### src/rtl/map_ram_arbiter_pkg.sv
// map_ram_arbiter_pkg: shared types for the tile map RAM arbiter.
package map_ram_arbiter_pkg;
    localparam int MAP_TILES_X = 64;
    localparam int MAP_TILES_Y = 32;
    typedef logic [$clog2(MAP_TILES_X)-1:0] tile_x_t;
    typedef logic [$clog2(MAP_TILES_Y)-1:0] tile_y_t;
    typedef struct packed {
        logic    write;
        tile_x_t x;
        tile_y_t y;
        logic    wdata;
    } map_req_t;
    typedef enum logic [1:0] {TAG_NONE, TAG_VID, TAG_GL_RD, TAG_MISS} rsp_tag_e;
    typedef enum logic [1:0] {GNT_NONE, GNT_VID, GNT_GL} grant_e;
    // gl_rd marks a game-logic read; it travels alongside TAG_MISS when an override slot is a read
    typedef struct packed {
        rsp_tag_e tag;
        logic     gl_rd;
    } rsp_slot_t;
endpackage

### src/rtl/map_ram_arbiter_if.sv
// map_ram_arbiter_if: video, game-logic and RAM command/response signals of the map RAM arbiter.
interface map_ram_arbiter_if #(
    parameter int TILE_X_W = 6,
    parameter int TILE_Y_W = 5
);
    logic                i_vid_req;
    logic [TILE_X_W-1:0] i_vid_tile_x;
    logic [TILE_Y_W-1:0] i_vid_tile_y;
    logic                o_vid_valid;
    logic                o_vid_tile;
    logic                o_vid_miss;
    logic                i_gl_valid;
    logic                o_gl_ready;
    logic                i_gl_write;
    logic [TILE_X_W-1:0] i_gl_tile_x;
    logic [TILE_Y_W-1:0] i_gl_tile_y;
    logic                i_gl_wdata;
    logic                o_gl_rsp_valid;
    logic                o_gl_rdata;
    logic                o_ram_en;
    logic                o_ram_write;
    logic [TILE_X_W-1:0] o_ram_tile_x;
    logic [TILE_Y_W-1:0] o_ram_tile_y;
    logic                o_ram_wdata;
    logic                i_ram_tile_value;

    modport slave (
        input  i_vid_req, i_vid_tile_x, i_vid_tile_y,
        output o_vid_valid, o_vid_tile, o_vid_miss,
        input  i_gl_valid, i_gl_write, i_gl_tile_x, i_gl_tile_y, i_gl_wdata,
        output o_gl_ready, o_gl_rsp_valid, o_gl_rdata,
        output o_ram_en, o_ram_write, o_ram_tile_x, o_ram_tile_y, o_ram_wdata,
        input  i_ram_tile_value
    );

    modport master (
        output i_vid_req, i_vid_tile_x, i_vid_tile_y,
        input  o_vid_valid, o_vid_tile, o_vid_miss,
        output i_gl_valid, i_gl_write, i_gl_tile_x, i_gl_tile_y, i_gl_wdata,
        input  o_gl_ready, o_gl_rsp_valid, o_gl_rdata,
        input  o_ram_en, o_ram_write, o_ram_tile_x, o_ram_tile_y, o_ram_wdata,
        output i_ram_tile_value
    );
endinterface

### src/rtl/map_ram_arbiter_rsp_pipe.sv
// map_rsp_pipe: RD_LATENCY-deep shift register of response tags, cleared asynchronously.
module map_rsp_pipe
    import map_ram_arbiter_pkg::*;
#(
    parameter int RD_LATENCY = 1
) (
    input  logic      i_clk,
    input  logic      i_rst,
    input  rsp_slot_t i_slot,
    output rsp_slot_t o_slot
);
    rsp_slot_t r_pipe [RD_LATENCY];

    always_ff @(posedge i_clk or posedge i_rst) begin
        if (i_rst) begin
            for (int i = 0; i < RD_LATENCY; i++) r_pipe[i] <= '0;
        end else begin
            r_pipe[0] <= i_slot;
            for (int i = 1; i < RD_LATENCY; i++) r_pipe[i] <= r_pipe[i-1];
        end
    end

    assign o_slot = r_pipe[RD_LATENCY-1];
endmodule

### src/rtl/map_ram_arbiter.sv
// map_ram_arbiter: shares the single-port tile map RAM between video (priority) and game logic.
// Define MAP_ARB_STARVE_EN to let game logic override video after MAX_WAIT stalled cycles.
module map_ram_arbiter
    import map_ram_arbiter_pkg::*;
#(
    parameter int TILE_X_W   = 6,
    parameter int TILE_Y_W   = 5,
    parameter int RD_LATENCY = 1,
    parameter int MAX_WAIT   = 64
) (
    input logic            i_clk,
    input logic            i_rst,
    map_ram_arbiter_if.slave bus
);
    if (RD_LATENCY < 1 || RD_LATENCY > 4 || MAX_WAIT < 1) begin : g_bad_cfg
        $error("map_ram_arbiter: RD_LATENCY must be 1..4 and MAX_WAIT >= 1");
    end

    grant_e    w_grant;
    logic      w_override;
    map_req_t  w_cmd;
    rsp_slot_t w_slot_in;
    rsp_slot_t w_slot_out;

`ifdef MAP_ARB_STARVE_EN
    localparam int CNT_W = $clog2(MAX_WAIT + 1);
    logic [CNT_W-1:0] r_wait_cnt;

    always_ff @(posedge i_clk or posedge i_rst) begin
        if (i_rst) r_wait_cnt <= '0;
        else if (!bus.i_gl_valid || w_grant == GNT_GL) r_wait_cnt <= '0;
        else if (r_wait_cnt != CNT_W'(MAX_WAIT)) r_wait_cnt <= r_wait_cnt + 1'b1;
    end

    assign w_override     = bus.i_gl_valid && r_wait_cnt == CNT_W'(MAX_WAIT);
    assign bus.o_vid_miss = w_slot_out.tag == TAG_MISS;
`else
    assign w_override     = 1'b0;
    assign bus.o_vid_miss = 1'b0;
`endif

    // reset forces the command bus idle so no access is issued while the pipe is held clear
    assign w_grant = i_rst ? GNT_NONE :
                     (bus.i_vid_req && !w_override) ? GNT_VID :
                     bus.i_gl_valid ? GNT_GL : GNT_NONE;

    always_comb begin
        w_cmd = '0;
        if (w_grant == GNT_VID) begin
            w_cmd.x = tile_x_t'(bus.i_vid_tile_x);
            w_cmd.y = tile_y_t'(bus.i_vid_tile_y);
        end else if (w_grant == GNT_GL) begin
            w_cmd.write = bus.i_gl_write;
            w_cmd.x     = tile_x_t'(bus.i_gl_tile_x);
            w_cmd.y     = tile_y_t'(bus.i_gl_tile_y);
            w_cmd.wdata = bus.i_gl_write & bus.i_gl_wdata;
        end
    end

    assign bus.o_gl_ready   = w_grant == GNT_GL;
    assign bus.o_ram_en     = w_grant != GNT_NONE;
    assign bus.o_ram_write  = w_cmd.write;
    assign bus.o_ram_tile_x = TILE_X_W'(w_cmd.x);
    assign bus.o_ram_tile_y = TILE_Y_W'(w_cmd.y);
    assign bus.o_ram_wdata  = w_cmd.wdata;

    always_comb begin
        w_slot_in       = '0;
        w_slot_in.gl_rd = w_grant == GNT_GL && !bus.i_gl_write;
        w_slot_in.tag   = (w_grant == GNT_GL && bus.i_vid_req) ? TAG_MISS :
                          (w_grant == GNT_VID) ? TAG_VID :
                          w_slot_in.gl_rd ? TAG_GL_RD : TAG_NONE;
    end

    map_rsp_pipe #(.RD_LATENCY(RD_LATENCY)) u_rsp_pipe (
        .i_clk  (i_clk),
        .i_rst  (i_rst),
        .i_slot (w_slot_in),
        .o_slot (w_slot_out)
    );

    assign bus.o_vid_valid    = w_slot_out.tag == TAG_VID;
    assign bus.o_vid_tile     = bus.o_vid_valid & bus.i_ram_tile_value;
    assign bus.o_gl_rsp_valid = w_slot_out.gl_rd;
    assign bus.o_gl_rdata     = w_slot_out.gl_rd & bus.i_ram_tile_value;
endmodule
### src/flat_wrapper.sv
// flat-port wrapper written by rule: the top's interface ports become plain ports
module map_ram_arbiter_flat import map_ram_arbiter_pkg::*;
#(
    parameter int TILE_X_W   = 6,
    parameter int TILE_Y_W   = 5,
    parameter int RD_LATENCY = 1,
    parameter int MAX_WAIT   = 64
)
  (i_clk, i_rst, bus_i_vid_req, bus_i_vid_tile_x, bus_i_vid_tile_y, bus_o_vid_valid, bus_o_vid_tile, bus_o_vid_miss, bus_i_gl_valid, bus_i_gl_write, bus_i_gl_tile_x, bus_i_gl_tile_y, bus_i_gl_wdata, bus_o_gl_ready, bus_o_gl_rsp_valid, bus_o_gl_rdata, bus_o_ram_en, bus_o_ram_write, bus_o_ram_tile_x, bus_o_ram_tile_y, bus_o_ram_wdata, bus_i_ram_tile_value);
  map_ram_arbiter_if #(.TILE_X_W(TILE_X_W), .TILE_Y_W(TILE_Y_W)) bus_i ();
  input logic i_clk;
  input logic i_rst;
  input wire logic [$bits(bus_i.i_vid_req)-1:0] bus_i_vid_req;
  input wire logic [$bits(bus_i.i_vid_tile_x)-1:0] bus_i_vid_tile_x;
  input wire logic [$bits(bus_i.i_vid_tile_y)-1:0] bus_i_vid_tile_y;
  output wire logic [$bits(bus_i.o_vid_valid)-1:0] bus_o_vid_valid;
  output wire logic [$bits(bus_i.o_vid_tile)-1:0] bus_o_vid_tile;
  output wire logic [$bits(bus_i.o_vid_miss)-1:0] bus_o_vid_miss;
  input wire logic [$bits(bus_i.i_gl_valid)-1:0] bus_i_gl_valid;
  input wire logic [$bits(bus_i.i_gl_write)-1:0] bus_i_gl_write;
  input wire logic [$bits(bus_i.i_gl_tile_x)-1:0] bus_i_gl_tile_x;
  input wire logic [$bits(bus_i.i_gl_tile_y)-1:0] bus_i_gl_tile_y;
  input wire logic [$bits(bus_i.i_gl_wdata)-1:0] bus_i_gl_wdata;
  output wire logic [$bits(bus_i.o_gl_ready)-1:0] bus_o_gl_ready;
  output wire logic [$bits(bus_i.o_gl_rsp_valid)-1:0] bus_o_gl_rsp_valid;
  output wire logic [$bits(bus_i.o_gl_rdata)-1:0] bus_o_gl_rdata;
  output wire logic [$bits(bus_i.o_ram_en)-1:0] bus_o_ram_en;
  output wire logic [$bits(bus_i.o_ram_write)-1:0] bus_o_ram_write;
  output wire logic [$bits(bus_i.o_ram_tile_x)-1:0] bus_o_ram_tile_x;
  output wire logic [$bits(bus_i.o_ram_tile_y)-1:0] bus_o_ram_tile_y;
  output wire logic [$bits(bus_i.o_ram_wdata)-1:0] bus_o_ram_wdata;
  input wire logic [$bits(bus_i.i_ram_tile_value)-1:0] bus_i_ram_tile_value;
  assign bus_i.i_vid_req = bus_i_vid_req;
  assign bus_i.i_vid_tile_x = bus_i_vid_tile_x;
  assign bus_i.i_vid_tile_y = bus_i_vid_tile_y;
  assign bus_o_vid_valid = bus_i.o_vid_valid;
  assign bus_o_vid_tile = bus_i.o_vid_tile;
  assign bus_o_vid_miss = bus_i.o_vid_miss;
  assign bus_i.i_gl_valid = bus_i_gl_valid;
  assign bus_i.i_gl_write = bus_i_gl_write;
  assign bus_i.i_gl_tile_x = bus_i_gl_tile_x;
  assign bus_i.i_gl_tile_y = bus_i_gl_tile_y;
  assign bus_i.i_gl_wdata = bus_i_gl_wdata;
  assign bus_o_gl_ready = bus_i.o_gl_ready;
  assign bus_o_gl_rsp_valid = bus_i.o_gl_rsp_valid;
  assign bus_o_gl_rdata = bus_i.o_gl_rdata;
  assign bus_o_ram_en = bus_i.o_ram_en;
  assign bus_o_ram_write = bus_i.o_ram_write;
  assign bus_o_ram_tile_x = bus_i.o_ram_tile_x;
  assign bus_o_ram_tile_y = bus_i.o_ram_tile_y;
  assign bus_o_ram_wdata = bus_i.o_ram_wdata;
  assign bus_i.i_ram_tile_value = bus_i_ram_tile_value;
  map_ram_arbiter #(.TILE_X_W(TILE_X_W), .TILE_Y_W(TILE_Y_W), .RD_LATENCY(RD_LATENCY), .MAX_WAIT(MAX_WAIT)) u_core (.i_clk(i_clk), .i_rst(i_rst), .bus(bus_i));
endmodule
### config.mk
export PLATFORM = ihp-sg13g2
export DESIGN_NAME = map_ram_arbiter_flat
export DESIGN_NICKNAME = d
export VERILOG_FILES = /design/src/rtl/map_ram_arbiter_pkg.sv /design/src/rtl/map_ram_arbiter_if.sv /design/src/rtl/map_ram_arbiter_rsp_pipe.sv /design/src/rtl/map_ram_arbiter.sv /design/src/flat_wrapper.sv
export SDC_FILE = /design/constraint.sdc
export NUM_CORES = 1
export LEC_CHECK = 0
export ABC_AREA = 0
export BUFFER_PORTS_ARGS = -buffer_cell sg13g2_buf_2
export CORE_AREA = 18 18 81 84
export CTS_BUF_LIST = sg13g2_buf_4
export DETAILED_ROUTE_END_ITERATION = 8
export DIE_AREA = 0 0 99 102
export SLEW_MARGIN = 20
export SYNTH_ARGS = -nofsm -noshare
export SYNTH_HDL_FRONTEND = slang
export SYNTH_HIERARCHICAL = 1
export SYNTH_SLANG_ARGS = --single-unit
### constraint.sdc
create_clock -name i_clk -period 0.8 [get_ports i_clk]
set_clock_uncertainty 0.05 [all_clocks]
set_input_delay 0.04 -clock i_clk [delete_from_list [all_inputs] [get_ports i_clk]]
set_output_delay 0.04 -clock i_clk [all_outputs]
set_load 0.005 [all_outputs]
# [After elaboration in Yosys (flattened, before gate mapping)]
# Index checks and enable logic that the tools add are counted.
[totals] register_bits=3 input_bits=29 output_inout_bits=20 elab_cells=22
[op_classes] eq_ne=3 mux=10 bitwise_logic=3 n_reduce_logical=4
[op_table] cell="2-to-1 mux 13 bit" count=1
[op_table] cell="2-to-1 mux 2 bit" count=6
[op_table] cell="2-to-1 mux 11 bit" count=1
[op_table] cell="equality test 2 x 1 -> 1 bit (second input constant)" count=2
[op_table] cell="bitwise AND 1 bit" count=3
[op_table] cell="equality test 2 bit (second input constant)" count=1
[op_table] cell="logical AND 1 bit" count=2
[op_table] cell="2-to-1 mux 1 bit" count=2
[op_table] cell="nonzero test 2 bit" count=1
[op_table] cell="zero test 1 bit" count=1

# [Longest topological paths before layout]
# Gate-level depths: netlist of run 1.
[depth] word_depth=8 depth_mapped=4 mapped_depth_nobuf=2

# [Modules after synthesis]
# The synthesis of run 1 kept the hierarchy.
[by_module_without_submodules] mod="map_ram_arbiter" instances=1 cells_per_inst=53 area_each_um2=586.1 seq_area_each_um2=0.0
[by_module_without_submodules] mod="map_rsp_pipe" instances=1 cells_per_inst=4 area_each_um2=154.2 seq_area_each_um2=147.0

# [Least setup slack after synthesis of run 1]
# OpenSTA, ideal clock, no wires.
[synth_path] kind="reg2out" start="register u_core.u_rsp_pipe.r_pipe (netlist bit u_core/u_rsp_pipe/o_slot[1])" end="output bus_o_vid_tile" arrival_time_ps=371 t_required_ps=710 path_slack_ps=339 path_stages_with_launch=3 n_path_buf=0 path_cell_list="dfrbpq_1 -> nor2b_1 -> and2_1"
[synth_between] elab_chain_cells=2
[synth_lines] element="start: declaration" line="map_ram_arbiter_rsp_pipe.sv:12" rtl="rsp_slot_t r_pipe [RD_LATENCY];"
[synth_lines] element="equality test 2 x 1 -> 1 bit" line="map_ram_arbiter.sv:82" rtl="assign bus.o_vid_valid = w_slot_out.tag == TAG_VID;"
[synth_lines] element="net bus_o_vid_valid" line="flat_wrapper.sv:16" rtl="output wire logic [$bits(bus_i.o_vid_valid)-1:0] bus_o_vid_valid;"
[synth_lines] element="bitwise AND 1 bit" line="map_ram_arbiter.sv:83" rtl="assign bus.o_vid_tile = bus.o_vid_valid & bus.i_ram_tile_value;"
[synth_lines] element="end: declaration" line="flat_wrapper.sv:17" rtl="output wire logic [$bits(bus_i.o_vid_tile)-1:0] bus_o_vid_tile;"
# The timed path passes the listed nets, and every way through them passes these cells.

# [Worst setup path after layout of run 1]
[layout_path] start="register u_core.u_rsp_pipe.r_pipe (netlist bit u_core/u_rsp_pipe/o_slot[1])" end="output bus_o_vid_tile"
[layout_between] elab_chain_cells=2
[layout_lines] element="equality test 2 x 1 -> 1 bit" line="map_ram_arbiter.sv:82"
[layout_lines] element="bitwise AND 1 bit" line="map_ram_arbiter.sv:83"
# Every way passes these cells.

==> reports/qor.csv, run 1 <==
stage,metric,value,unit
finish,final_util,0.2837,
power_and_ir_drop,pwr-share-seq,0.376,
power_and_ir_drop,total_power,0.5568,mW
finish,n_fill_cell,295,
clock_network,cts_buffers,3,
clock_network,cts_max_level,1,
floorplan,io_pins,49,
timing,setup_viol,0,
flow_run,maxCapViolCount,0,
worst_setup_path,slowest_delay,0.17,ns
place,dp_slack,0.1382,ns
power_and_ir_drop,total_leakage_power,184.3,nW
synth,ys.warnings.count,5,
synth,synth_area_leaders,"dfrbpq_1 (20%), nand3b_1 (19%), a21oi_1 (13%), buf_16 (12%), nand2_1 (11%)",
place,placed_area,1072,sq um
timing,timing.hold.ws,0.1076,ns
place,post-dp-hpwl,2232,um
finish,layout-drive-gt1-share,0.4595,
synth,ys_ff_latch,3,
timing,setup_ws,0.1132,ns
clock_network,clock_path_buffers,2,
floorplan,tap_cells,0,
finish,largest_reg_flops,3,
grt,grt_pass1_vias,541,
synth,synth_flop_cell,dfrbpq_1,
timing,drv_fanout,0,
power_and_ir_drop,p_sw,0.1199,mW
timing,period_share,0.8585,
power_and_ir_drop,p_per_area,489.5,nW/um^2
place,post-place-cells,106,
worst_setup_path,crit_arrival,0.60,ns
synth,synth_cell_types,16,
timing,max_slew_margin,0.9464,
synth,yosysTopAreaCell,dfrbpq_1,
place,port_buffers,47,
power_and_ir_drop,p_int,0.4368,mW
clock_network,clkTransAtPathRegs,0.03,ns
floorplan,die-width,99,um
timing,timing.fmax,1456,MHz
finish,nets,141,
power_and_ir_drop,vdd.ir_drop.worst,683.7,uV
floorplan,core,4010,sq um
finish,syn_to_final_growth,53.68,%
worst_hold_path,hold_path_class,primary input to register,
route,viasPerCell,4.766,
clock_network,postCtsSetupBuffers,0,
timing,hold_viol,0,
grt,grt_pass1_wl,3693,um
route,drtIter0Drc,25,
timing,finalMaxSlewViolations,0,
finish,instances_no_fill,111,
worst_setup_path,slowest_stage,dfrbpq_1,
worst_hold_path,hold_depth,3,
route,firstDrtPassIters,3,
route,wire_per_inst,22.50,um
power_and_ir_drop,power_frac_clock,0.346,
finish,multiInputGateArea,415.5,sq um
route,post-route-drc-count,0,
synth,syn_avg_cell_area,12.99,sq um
route,drt-total-wl,2498,um
grt,track_usage,0.03463,
clock_network,postCtsResizedCells,0,
place,place.gp.congestion,0.5422,
worst_setup_path,critPathKind,register to output port,
synth,synth_seq_area_share,0.1985,
power_and_ir_drop,p_sw_frac,0.2153,
finish,antenna_cells,0,
clock_network,cts_tree,built,
timing,min_period,0.6868,ns
finish,fin_area,1138,sq um
route,via_count,529,
floorplan,num_rows,17,
finish,final_common_cell,buf_2,
floorplan,dieHeight,102,um
timing,setup_tns,0,ns
power_and_ir_drop,comb_power_share,0.278,
grt,antenna_found_initial,0,
synth,synth_top_cell_area_share,0.1985,
route,drtAntennaViolNets,0,
finish,final_cell_mix,"buf_2 (47), nand2_1 (11), nand3b_1 (11), a21oi_1 (11), buf_1 (8)",
clock_network,clockRootBuffer,buf_4,
floorplan,start_util,0.1846,
grt,grt_overflow_total,0,
worst_setup_path,cp.required,0.71,ns
synth,synth_nets,86,
floorplan,dieArea,10100,sq um
worst_setup_path,cp_max_fo,2,
finish,register_area,147.0,sq um
timing,rsz0062_at_grt,false,
grt,grt_max_degree,9,
worst_setup_path,endpoint_kind,output port,
timing,tightest_slew,0.1344,ns
status,status,completed,
worst_setup_path,path_cells,nor2b_1 > and2_1 > buf_2,
synth,syn_area,740.3,sq um
worst_setup_path,crit_path_start_kind,register,
synth,postSynthCellCount,57,
clock_network,cts_sinks,3,
synthesized netlist by cell type, types with 2 or more instances:
| library cell | instances |
|---|---|
| dfrbpq_1 | 3 |
| buf_1 | 2 |
| nand2_1 | 11 |
| inv_1 | 2 |
| buf_8 | 2 |
| a21oi_1 | 11 |
| nor2_1 | 3 |
| buf_16 | 2 |
| and2_1 | 2 |
| nor2b_1 | 2 |
| nand3b_1 | 11 |
| nor3_1 | 2 |
worst paths after layout:
check	startpoint	endpoint	slack, ns
setup / recovery	u_core/u_rsp_pipe/o_slot[1]	bus_o_vid_tile	0.11
hold / removal	bus_i_gl_valid	u_core/u_rsp_pipe/o_slot[0]	0.11
min in group asynchronous	i_rst	u_core/u_rsp_pipe/o_slot[0]	0.23
max in group asynchronous	i_rst	u_core/u_rsp_pipe/o_slot[2]	0.45
power groups by stage:
stage,Sequential (mW),Combinational [mW],Clock (mW)
after CTS,0.209,0.156,0.198
after floorplan,0.211,0.0867,0
after global placement,0.211,0.149,0
after detailed placement,0.211,0.153,0
after global routing,0.210,0.171,0.214
final,0.209,0.155,0.193
cell families after synthesis:
logic type / count (synthesis) / synth area share
AO/OA/AOI/OAI: 11 / 0.1348
buffers and inverters: 9 / 0.2304
flip-flops: 3 / 0.1985
other: 1 / 0.009804
AND/OR/NAND/NOR: 33 / 0.4265
layout make-up:
| class | count | area share |
|---|---|---|
| inverter | 3 | 0.01595 |
| sequential | 3 | 0.1292 |
| timing repair buffer | 56 | 0.4402 |
| tie | 1 | 0.006380 |
| multi-input combinational | 44 | 0.3652 |
| clock inverter | 1 | 0.004785 |
| clock buffer | 3 | 0.03828 |
what timing repair did:
action                                  CTS  global route
endpoints found under the setup margin    0             0
hold endpoints to repair                  2             0
hold buffers                              1             0
metal layers:
layer | vias up | GRT usage | routed length, um
Metal2 | 224 | 0.09826 | 1516
Metal3 | 6 | 0.04571 | 964
Metal1 | 297 | - | -
Metal5 | - | 0 | 6
Metal4 | 2 | 0 | 11
worst max-delay path: cells and delay by family, from the launching register on:
family | cells | cell delay [ns]
buffers and inverters | 1 | 0.07
DFF | 1 | 0.17
and+or+nand+nor | 2 | 0.21
Power figures use the tool's default switching activity.
==> run 2: changes to the inputs <==
==> constraint.sdc (replaced) <==
create_clock -name i_clk -period 0.9 [get_ports i_clk]
set_clock_uncertainty 0.05 [all_clocks]
set_input_delay 0.045 -clock i_clk [delete_from_list [all_inputs] [get_ports i_clk]]
set_output_delay 0.045 -clock i_clk [all_outputs]
set_load 0.005 [all_outputs]
==> reports/qor.csv, run 2 (synthesized netlist as in run 1, its figures left out) <==
stage,metric,value,unit,change
status,status,completed,,unchanged
worst_hold_path,hold_path_startpoint,bus_i_gl_valid,,unchanged
timing,hold_viol,0,,unchanged
timing,min_period,0.8396,ns,
power_and_ir_drop,vdd.ir_drop.worst,635.1,uV,was 683.7 uV
timing,setup_tns,0,ns,unchanged
floorplan,start_util,0.1846,,unchanged
grt,grt_max_degree,9,,unchanged
timing,drv_fanout,0,,unchanged
clock_network,clkTransAtPathRegs,0.03,ns,about the same
grt,antenna_found_initial,0,,unchanged
clock_network,cts_buffers,3,,unchanged
route,drt-total-wl,2605,um,was 2498 um
clock_network,cts_sinks,3,,unchanged
grt,grt_pass1_wl,3902,um,was 3693 um
grt,grt_pass1_vias,580,,was 541
worst_setup_path,critPathKind,primary input to output port,,was register to output port
floorplan,num_rows,17,,unchanged
power_and_ir_drop,total_power,0.4957,mW,was 0.5568 mW
place,port_buffers,47,,unchanged
finish,final_cell_mix,"buf_2 (48), nand2_1 (11), nand3b_1 (11), a21oi_1 (11), buf_1 (6)",,"was buf_2 (47), nand2_1 (11), nand3b_1 (11), a21oi_1 (11), buf_1 (8)"
route,wire_per_inst,23.68,um,was 22.50 um
floorplan,io_pins,49,,unchanged
route,firstDrtPassIters,4,,was 3
worst_hold_path,hold_depth,3,,unchanged
floorplan,dieHeight,102,um,unchanged
grt,grt_overflow_total,0,,unchanged
route,via_count,514,,was 529
timing,timing.fmax,1191,MHz,
power_and_ir_drop,total_leakage_power,181.6,nW,was 184.3 nW
flow_run,maxCapViolCount,0,,unchanged
clock_network,clockRootBuffer,buf_4,,unchanged
finish,nets,140,,was 141
clock_network,clock_path_buffers,2,,unchanged
worst_setup_path,crit_path_frequent_cell,buf_2,,
timing,tightest_slew,0.1325,ns,was 0.1344 ns
floorplan,die-width,99,um,unchanged
worst_setup_path,slowest_stage,dlygate4sd3_1,,was dfrbpq_1
finish,instances_no_fill,110,,was 111
timing,period_share,0.9329,,
worst_setup_path,crit_path_start_kind,primary input,,was register
timing,finalMaxSlewViolations,0,,unchanged
worst_setup_path,slowest_delay,0.34,ns,was 0.17 ns
timing,max_slew_margin,0.9471,,was 0.9464
worst_hold_path,hold_path_class,primary input to register,,unchanged
worst_setup_path,cp_max_fo,2,,unchanged
timing,rsz0062_at_grt,false,,unchanged
place,post-dp-hpwl,2314,um,was 2232 um
finish,largest_reg_flops,3,,unchanged
clock_network,cts_tree,built,,unchanged
worst_setup_path,crit_buf_inv,4,,was 1
floorplan,dieArea,10100,sq um,unchanged
route,drtAntennaViolNets,0,,unchanged
floorplan,tap_cells,0,,unchanged
worst_setup_path,endpoint_kind,output port,,unchanged
grt,track_usage,0.03619,,was 0.03463
worst_setup_path,crit_arrival,0.74,ns,was 0.60 ns
finish,layout-drive-gt1-share,0.4818,,was 0.4595
place,post-place-cells,105,,was 106
route,drtIter0Drc,16,,was 25
worst_setup_path,cpLargestDelayFamily,buffers and inverters,,was simple AND/OR/NAND/NOR gates
place,place.gp.congestion,0.5683,,was 0.5422
worst_hold_path,whs_endpoint,u_core/u_rsp_pipe/o_slot[0],,unchanged
finish,antenna_cells,0,,unchanged
worst_setup_path,path_cells,dlygate4sd3_1 > buf_2 > inv_1 > nor4_2 > buf_2,,was nor2b_1 > and2_1 > buf_2
route,viasPerCell,4.673,,was 4.766
finish,syn_to_final_growth,54.41,%,was 53.68%
worst_setup_path,cp.required,0.81,ns,was 0.71 ns
timing,timing.hold.ws,0.1223,ns,was 0.1076 ns
clock_network,cts_max_level,1,,unchanged
finish,final_common_cell,buf_2,,unchanged
clock_network,postCtsSetupBuffers,0,,unchanged
floorplan,core,4010,sq um,unchanged
route,post-route-drc-count,0,,unchanged
power_and_ir_drop,p_per_area,433.6,nW/um^2,was 489.5 nW/um^2
timing,setup_viol,0,,unchanged
## run 2: cell types whose count changed in the layout (fill, tap and decap cells not counted), sizes merged
cell / previous run / this run
buf: 58 / 57
## run 2: through the flow
stage / util / setup slack, ns / area (sq um)
after floorplan: - / 0.4339 / 740.3
after global placement: 0.2661 / 0.2644 / 1067
after detailed placement: 0.2661 / 0.2314 / 1067
after CTS: 0.2824 / 0.03309 / 1132
after global routing: 0.2851 / 0.02611 / 1143
final: 0.2851 / 0.06041 / 1143
## run 2: worst min-delay path, cell delays in order
cell and delay (ns):
buf_2 0.09, nand2b_1 0.10, nor3_1 0.06
## run 2: cell type report
type	instances	area, sq um
timing repair buffer	55	495.3
inverter	3	18.14
tie	1	7.258
clock buffer	3	43.55
sequential	3	147.0
multi-input combinational	44	426.4
fill	298	2867
clock inverter	1	5.443
## run 2: power by group
| group | internal, mW | switching (mW) |
|---|---|---|
| logic | 0.0786 | 0.0599 |
| clock network | 0.124 | 0.0468 |
| registers | 0.185 | 0.000682 |
| total | 0.388 | 0.107 |
## run 2: what timing repair did
action,CTS,global route
endpoints found under the hold margin,2,0
hold buffers,1,0
endpoints found under the setup margin,0,1
resized for setup,0,1
## run 2: per-layer routing
| metal | up-vias | track usage | routed length, um |
|---|---|---|---|
| Metal1 | 296 | - | - |
| Metal2 | 216 | 0.1016 | 1660 |
| Metal3 | 2 | 0.04868 | 939 |
| Metal4 | 0 | 0 | 4 |
| Metal5 | - | 0 | 0 |
## run 2: worst max-delay path by stage
stage | slack [ns] | end | from | depth (start not counted)
5_1_grt | 0.03 | bus_o_ram_wdata | bus_i_gl_write | 5
3_5_place_dp | 0.23 | bus_o_ram_tile_x[0] | bus_i_vid_req | 5
4_1_cts | 0.03 | bus_o_ram_wdata | bus_i_gl_write | 5
6_report | 0.06 | bus_o_ram_wdata | bus_i_gl_write | 5
3_3_place_gp | 0.26 | bus_o_ram_tile_x[3] | bus_i_vid_req | 5
2_1_floorplan | 0.43 | bus_o_vid_tile | u_core/u_rsp_pipe/o_slot[1] | 2
==> run 3: changes to the inputs <==
--- a/config.mk
+++ b/config.mk
@@ -14,5 +14,4 @@
 export SLEW_MARGIN = 20
 export SYNTH_ARGS = -nofsm -noshare
 export SYNTH_HDL_FRONTEND = slang
-export SYNTH_HIERARCHICAL = 1
 export SYNTH_SLANG_ARGS = --single-unit
==> reports/qor.csv, run 3 <==
stage,metric,value,unit,change
finish,multiInputGateArea,420.9,sq um,was 426.4 sq um
finish,n_fill_cell,306,,was 298
finish,fin_area,1069,sq um,was 1143 sq um
finish,instances_no_fill,107,,was 110
route,firstDrtPassIters,4,,unchanged
clock_network,cts_max_level,1,,unchanged
route,post-route-drc-count,0,,unchanged
synth,synth_common_cells,"nand2_1 (12), a21oi_1 (11), nand3b_1 (11), nor2_1 (3), nor3_1 (3)",,"was a21oi_1 (11), nand2_1 (11), nand3b_1 (11), dfrbpq_1 (3), nor2_1 (3)"
timing,min_period,0.8177,ns,was 0.8396 ns
worst_setup_path,critPathKind,primary input to output port,,unchanged
finish,antenna_cells,0,,unchanged
synth,ys.warnings.count,1,,was 5
route,drtAntennaViolNets,0,,unchanged
place,post-dp-hpwl,2400,um,was 2314 um
clock_network,postCtsSetupBuffers,0,,unchanged
grt,grt_pass1_vias,573,,was 580
power_and_ir_drop,total_power,0.4228,mW,was 0.4957 mW
floorplan,tap_cells,0,,unchanged
clock_network,cts_tree,built,,unchanged
finish,final_cell_mix,"buf_2 (48), nand2_1 (12), nand3b_1 (11), a21oi_1 (11), buf_1 (5)",,"was buf_2 (48), nand2_1 (11), nand3b_1 (11), a21oi_1 (11), buf_1 (6)"
power_and_ir_drop,vdd.ir_drop.worst,453.5,uV,was 635.1 uV
worst_setup_path,endpoint_kind,output port,,unchanged
route,drt-total-wl,2718,um,was 2605 um
finish,final_common_cell,buf_2,,unchanged
synth,synth_area_leaders,"nand3b_1 (20%), a21oi_1 (14%), dfrbpq_1 (14%), buf_16 (13%), nand2_1 (13%)",,"was dfrbpq_1 (20%), nand3b_1 (19%), a21oi_1 (13%), buf_16 (12%), nand2_1 (11%)"
worst_setup_path,crit_path_start_kind,primary input,,unchanged
worst_setup_path,crit_arrival,0.72,ns,was 0.74 ns
timing,hold_viol,0,,unchanged
clock_network,hold_buffers,1,,unchanged
synth,yosysMostFrequentCell,nand2_1,,
place,place.gp.congestion,0.5246,,was 0.5683
grt,grt_pass1_wl,3996,um,was 3902 um
timing,drv_fanout,0,,unchanged
worst_hold_path,hold_path_startpoint,bus_i_gl_valid,,unchanged
floorplan,num_rows,17,,unchanged
power_and_ir_drop,p_per_area,395.7,nW/um^2,was 433.6 nW/um^2
worst_setup_path,cp.required,0.81,ns,about the same
finish,register_area,97.98,sq um,was 147.0 sq um
flow_run,maxCapViolCount,0,,unchanged
route,viasPerCell,4.729,,was 4.673
synth,synth_cell_types,14,,was 16
floorplan,dieArea,10100,sq um,unchanged
power_and_ir_drop,total_leakage_power,186.0,nW,was 181.6 nW
floorplan,start_util,0.1719,,was 0.1846
clock_network,clock_path_buffers,2,,unchanged
synth,syn_area,689.5,sq um,was 740.3 sq um
place,post-place-cells,103,,was 105
grt,track_usage,0.03734,,was 0.03619
timing,timing.fmax,1223,MHz,was 1191 MHz
worst_setup_path,cp_max_fo,3,,was 2
finish,nets,138,,was 140
finish,largest_reg_flops,2,,was 3
place,port_buffers,47,,unchanged
grt,grt_max_degree,9,,unchanged
route,drtIter0Drc,22,,was 16
synth,postSynthCellCount,56,,was 57
timing,tightest_slew,0.1353,ns,was 0.1325 ns
timing,setup_viol,0,,unchanged
clock_network,clockRootBuffer,buf_4,,unchanged
synth,synth_top_cell_area_share,0.2026,,was 0.1985
route,wire_per_inst,25.40,um,was 23.68 um
status,status,completed,,unchanged
finish,syn_to_final_growth,55.00,%,was 54.41%
finish,final_util,0.2665,,was 0.2851
route,dr_wl_metal3,1036,um,was 939 um
timing,max_slew_margin,0.9460,,was 0.9471
clock_network,cts_sinks,2,,was 3
synth,synth_nets,85,,was 86
synth,ys_ff_latch,2,,was 3
timing,rsz0062_at_grt,false,,unchanged
clock_network,clkTransAtPathRegs,0.02,ns,was 0.03 ns
route,via_count,506,,was 514
synth,yosysTopAreaCell,nand3b_1,,was dfrbpq_1
grt,grt_overflow_total,0,,unchanged
route,drt-metal2-wl,1657,um,was 1660 um
floorplan,die-width,99,um,unchanged
synth,synth_seq_area_share,0.1421,,was 0.1985
synth,synth_flop_cell,dfrbpq_1,,unchanged
place,placed_area,1009,sq um,was 1067 sq um
grt,antenna_found_initial,0,,unchanged
worst_setup_path,critPathLaunch,bus_i_gl_write,,unchanged
synth,syn_avg_cell_area,12.31,sq um,was 12.99 sq um
clock_network,postCtsResizedCells,0,,unchanged
route,wl_metal4,24,um,was 4 um
finish,layout-drive-gt1-share,0.4766,,was 0.4818
timing,setup_tns,0,ns,unchanged
floorplan,dieHeight,102,um,unchanged
worst_hold_path,hold_path_class,primary input to register,,unchanged
timing,period_share,0.9086,,was 0.9329
floorplan,io_pins,49,,unchanged
floorplan,core,4010,sq um,unchanged
clock_network,cts_buffers,3,,unchanged
timing,finalMaxSlewViolations,0,,unchanged
-- run 3: cell types whose count changed in the layout (fill, tap and decap cells not counted) --
cell	delta
buf_1	-1
dfrbpq_1	-1
inv_1	-1
inv_2	-1
nand2_1	+1
nor3_1	+1
nor4_2	-1
-- run 3: cells by family after synthesis --
kind of cell,after synthesis,synth area share
AOI/OAI and AO/OA,11,0.1447
buffers and inverters,8,0.2368
DFF,2,0.1421
other,1,0.01053
and+or+nand+nor,34,0.4658
-- run 3: layout make-up --
type / count / share of cell area
multi-input cells: 45 / 0.3939
repair buffers: 54 / 0.4567
tie cells: 1 / 0.006791
clock buffers: 3 / 0.04075
flip-flops and latches: 2 / 0.09168
inverters: 2 / 0.01019
-- run 3: path summary, 6_finish.rpt --
path | end | slack (ns) | depth (start not counted)
min in group asynchronous | u_core.u_rsp_pipe.o_slot[0] | 0.25 | 3
min | u_core.u_rsp_pipe.o_slot[0] | 0.10 | 3
max in group asynchronous | u_core.u_rsp_pipe.o_slot[1] | 0.52 | 3
max | bus_o_ram_wdata | 0.08 | 5
-- run 3: metal layers --
layer / share of wire / global-route usage / vias up
Metal1: - / - / 287
Metal3: 0.38 / 0.04757 / 6
Metal2: 0.61 / 0.1081 / 213
Metal4: 0.0088 / 0 / 0
Metal5: 0 / 0 / -
-- run 3: critical path, stage by stage --
cell,delay (ns)
dlygate4sd3_1,0.35
buf_2,0.08
nand2_1,0.05
nor3_1,0.09
buf_2,0.11
-- run 3: per-stage QoR --
stage / setup slack (ns) / hold WS (ns)
6_report: 0.08229 / 0.1030
5_1_grt: 0.01763 / 0.1357
4_1_cts: 0.07429 / 0.09968
3_5_place_dp: 0.2002 / 0.1380
3_3_place_gp: 0.2515 / 0.1359
2_1_floorplan: 0.4325 / 0.05372
-- run 3: report_power, final --
group,internal [mW],total [mW],switching [mW]
clock network,0.121,0.159,0.0386
logic,0.0777,0.139,0.0608
registers,0.124,0.125,0.000936
total,0.322,0.423,0.100
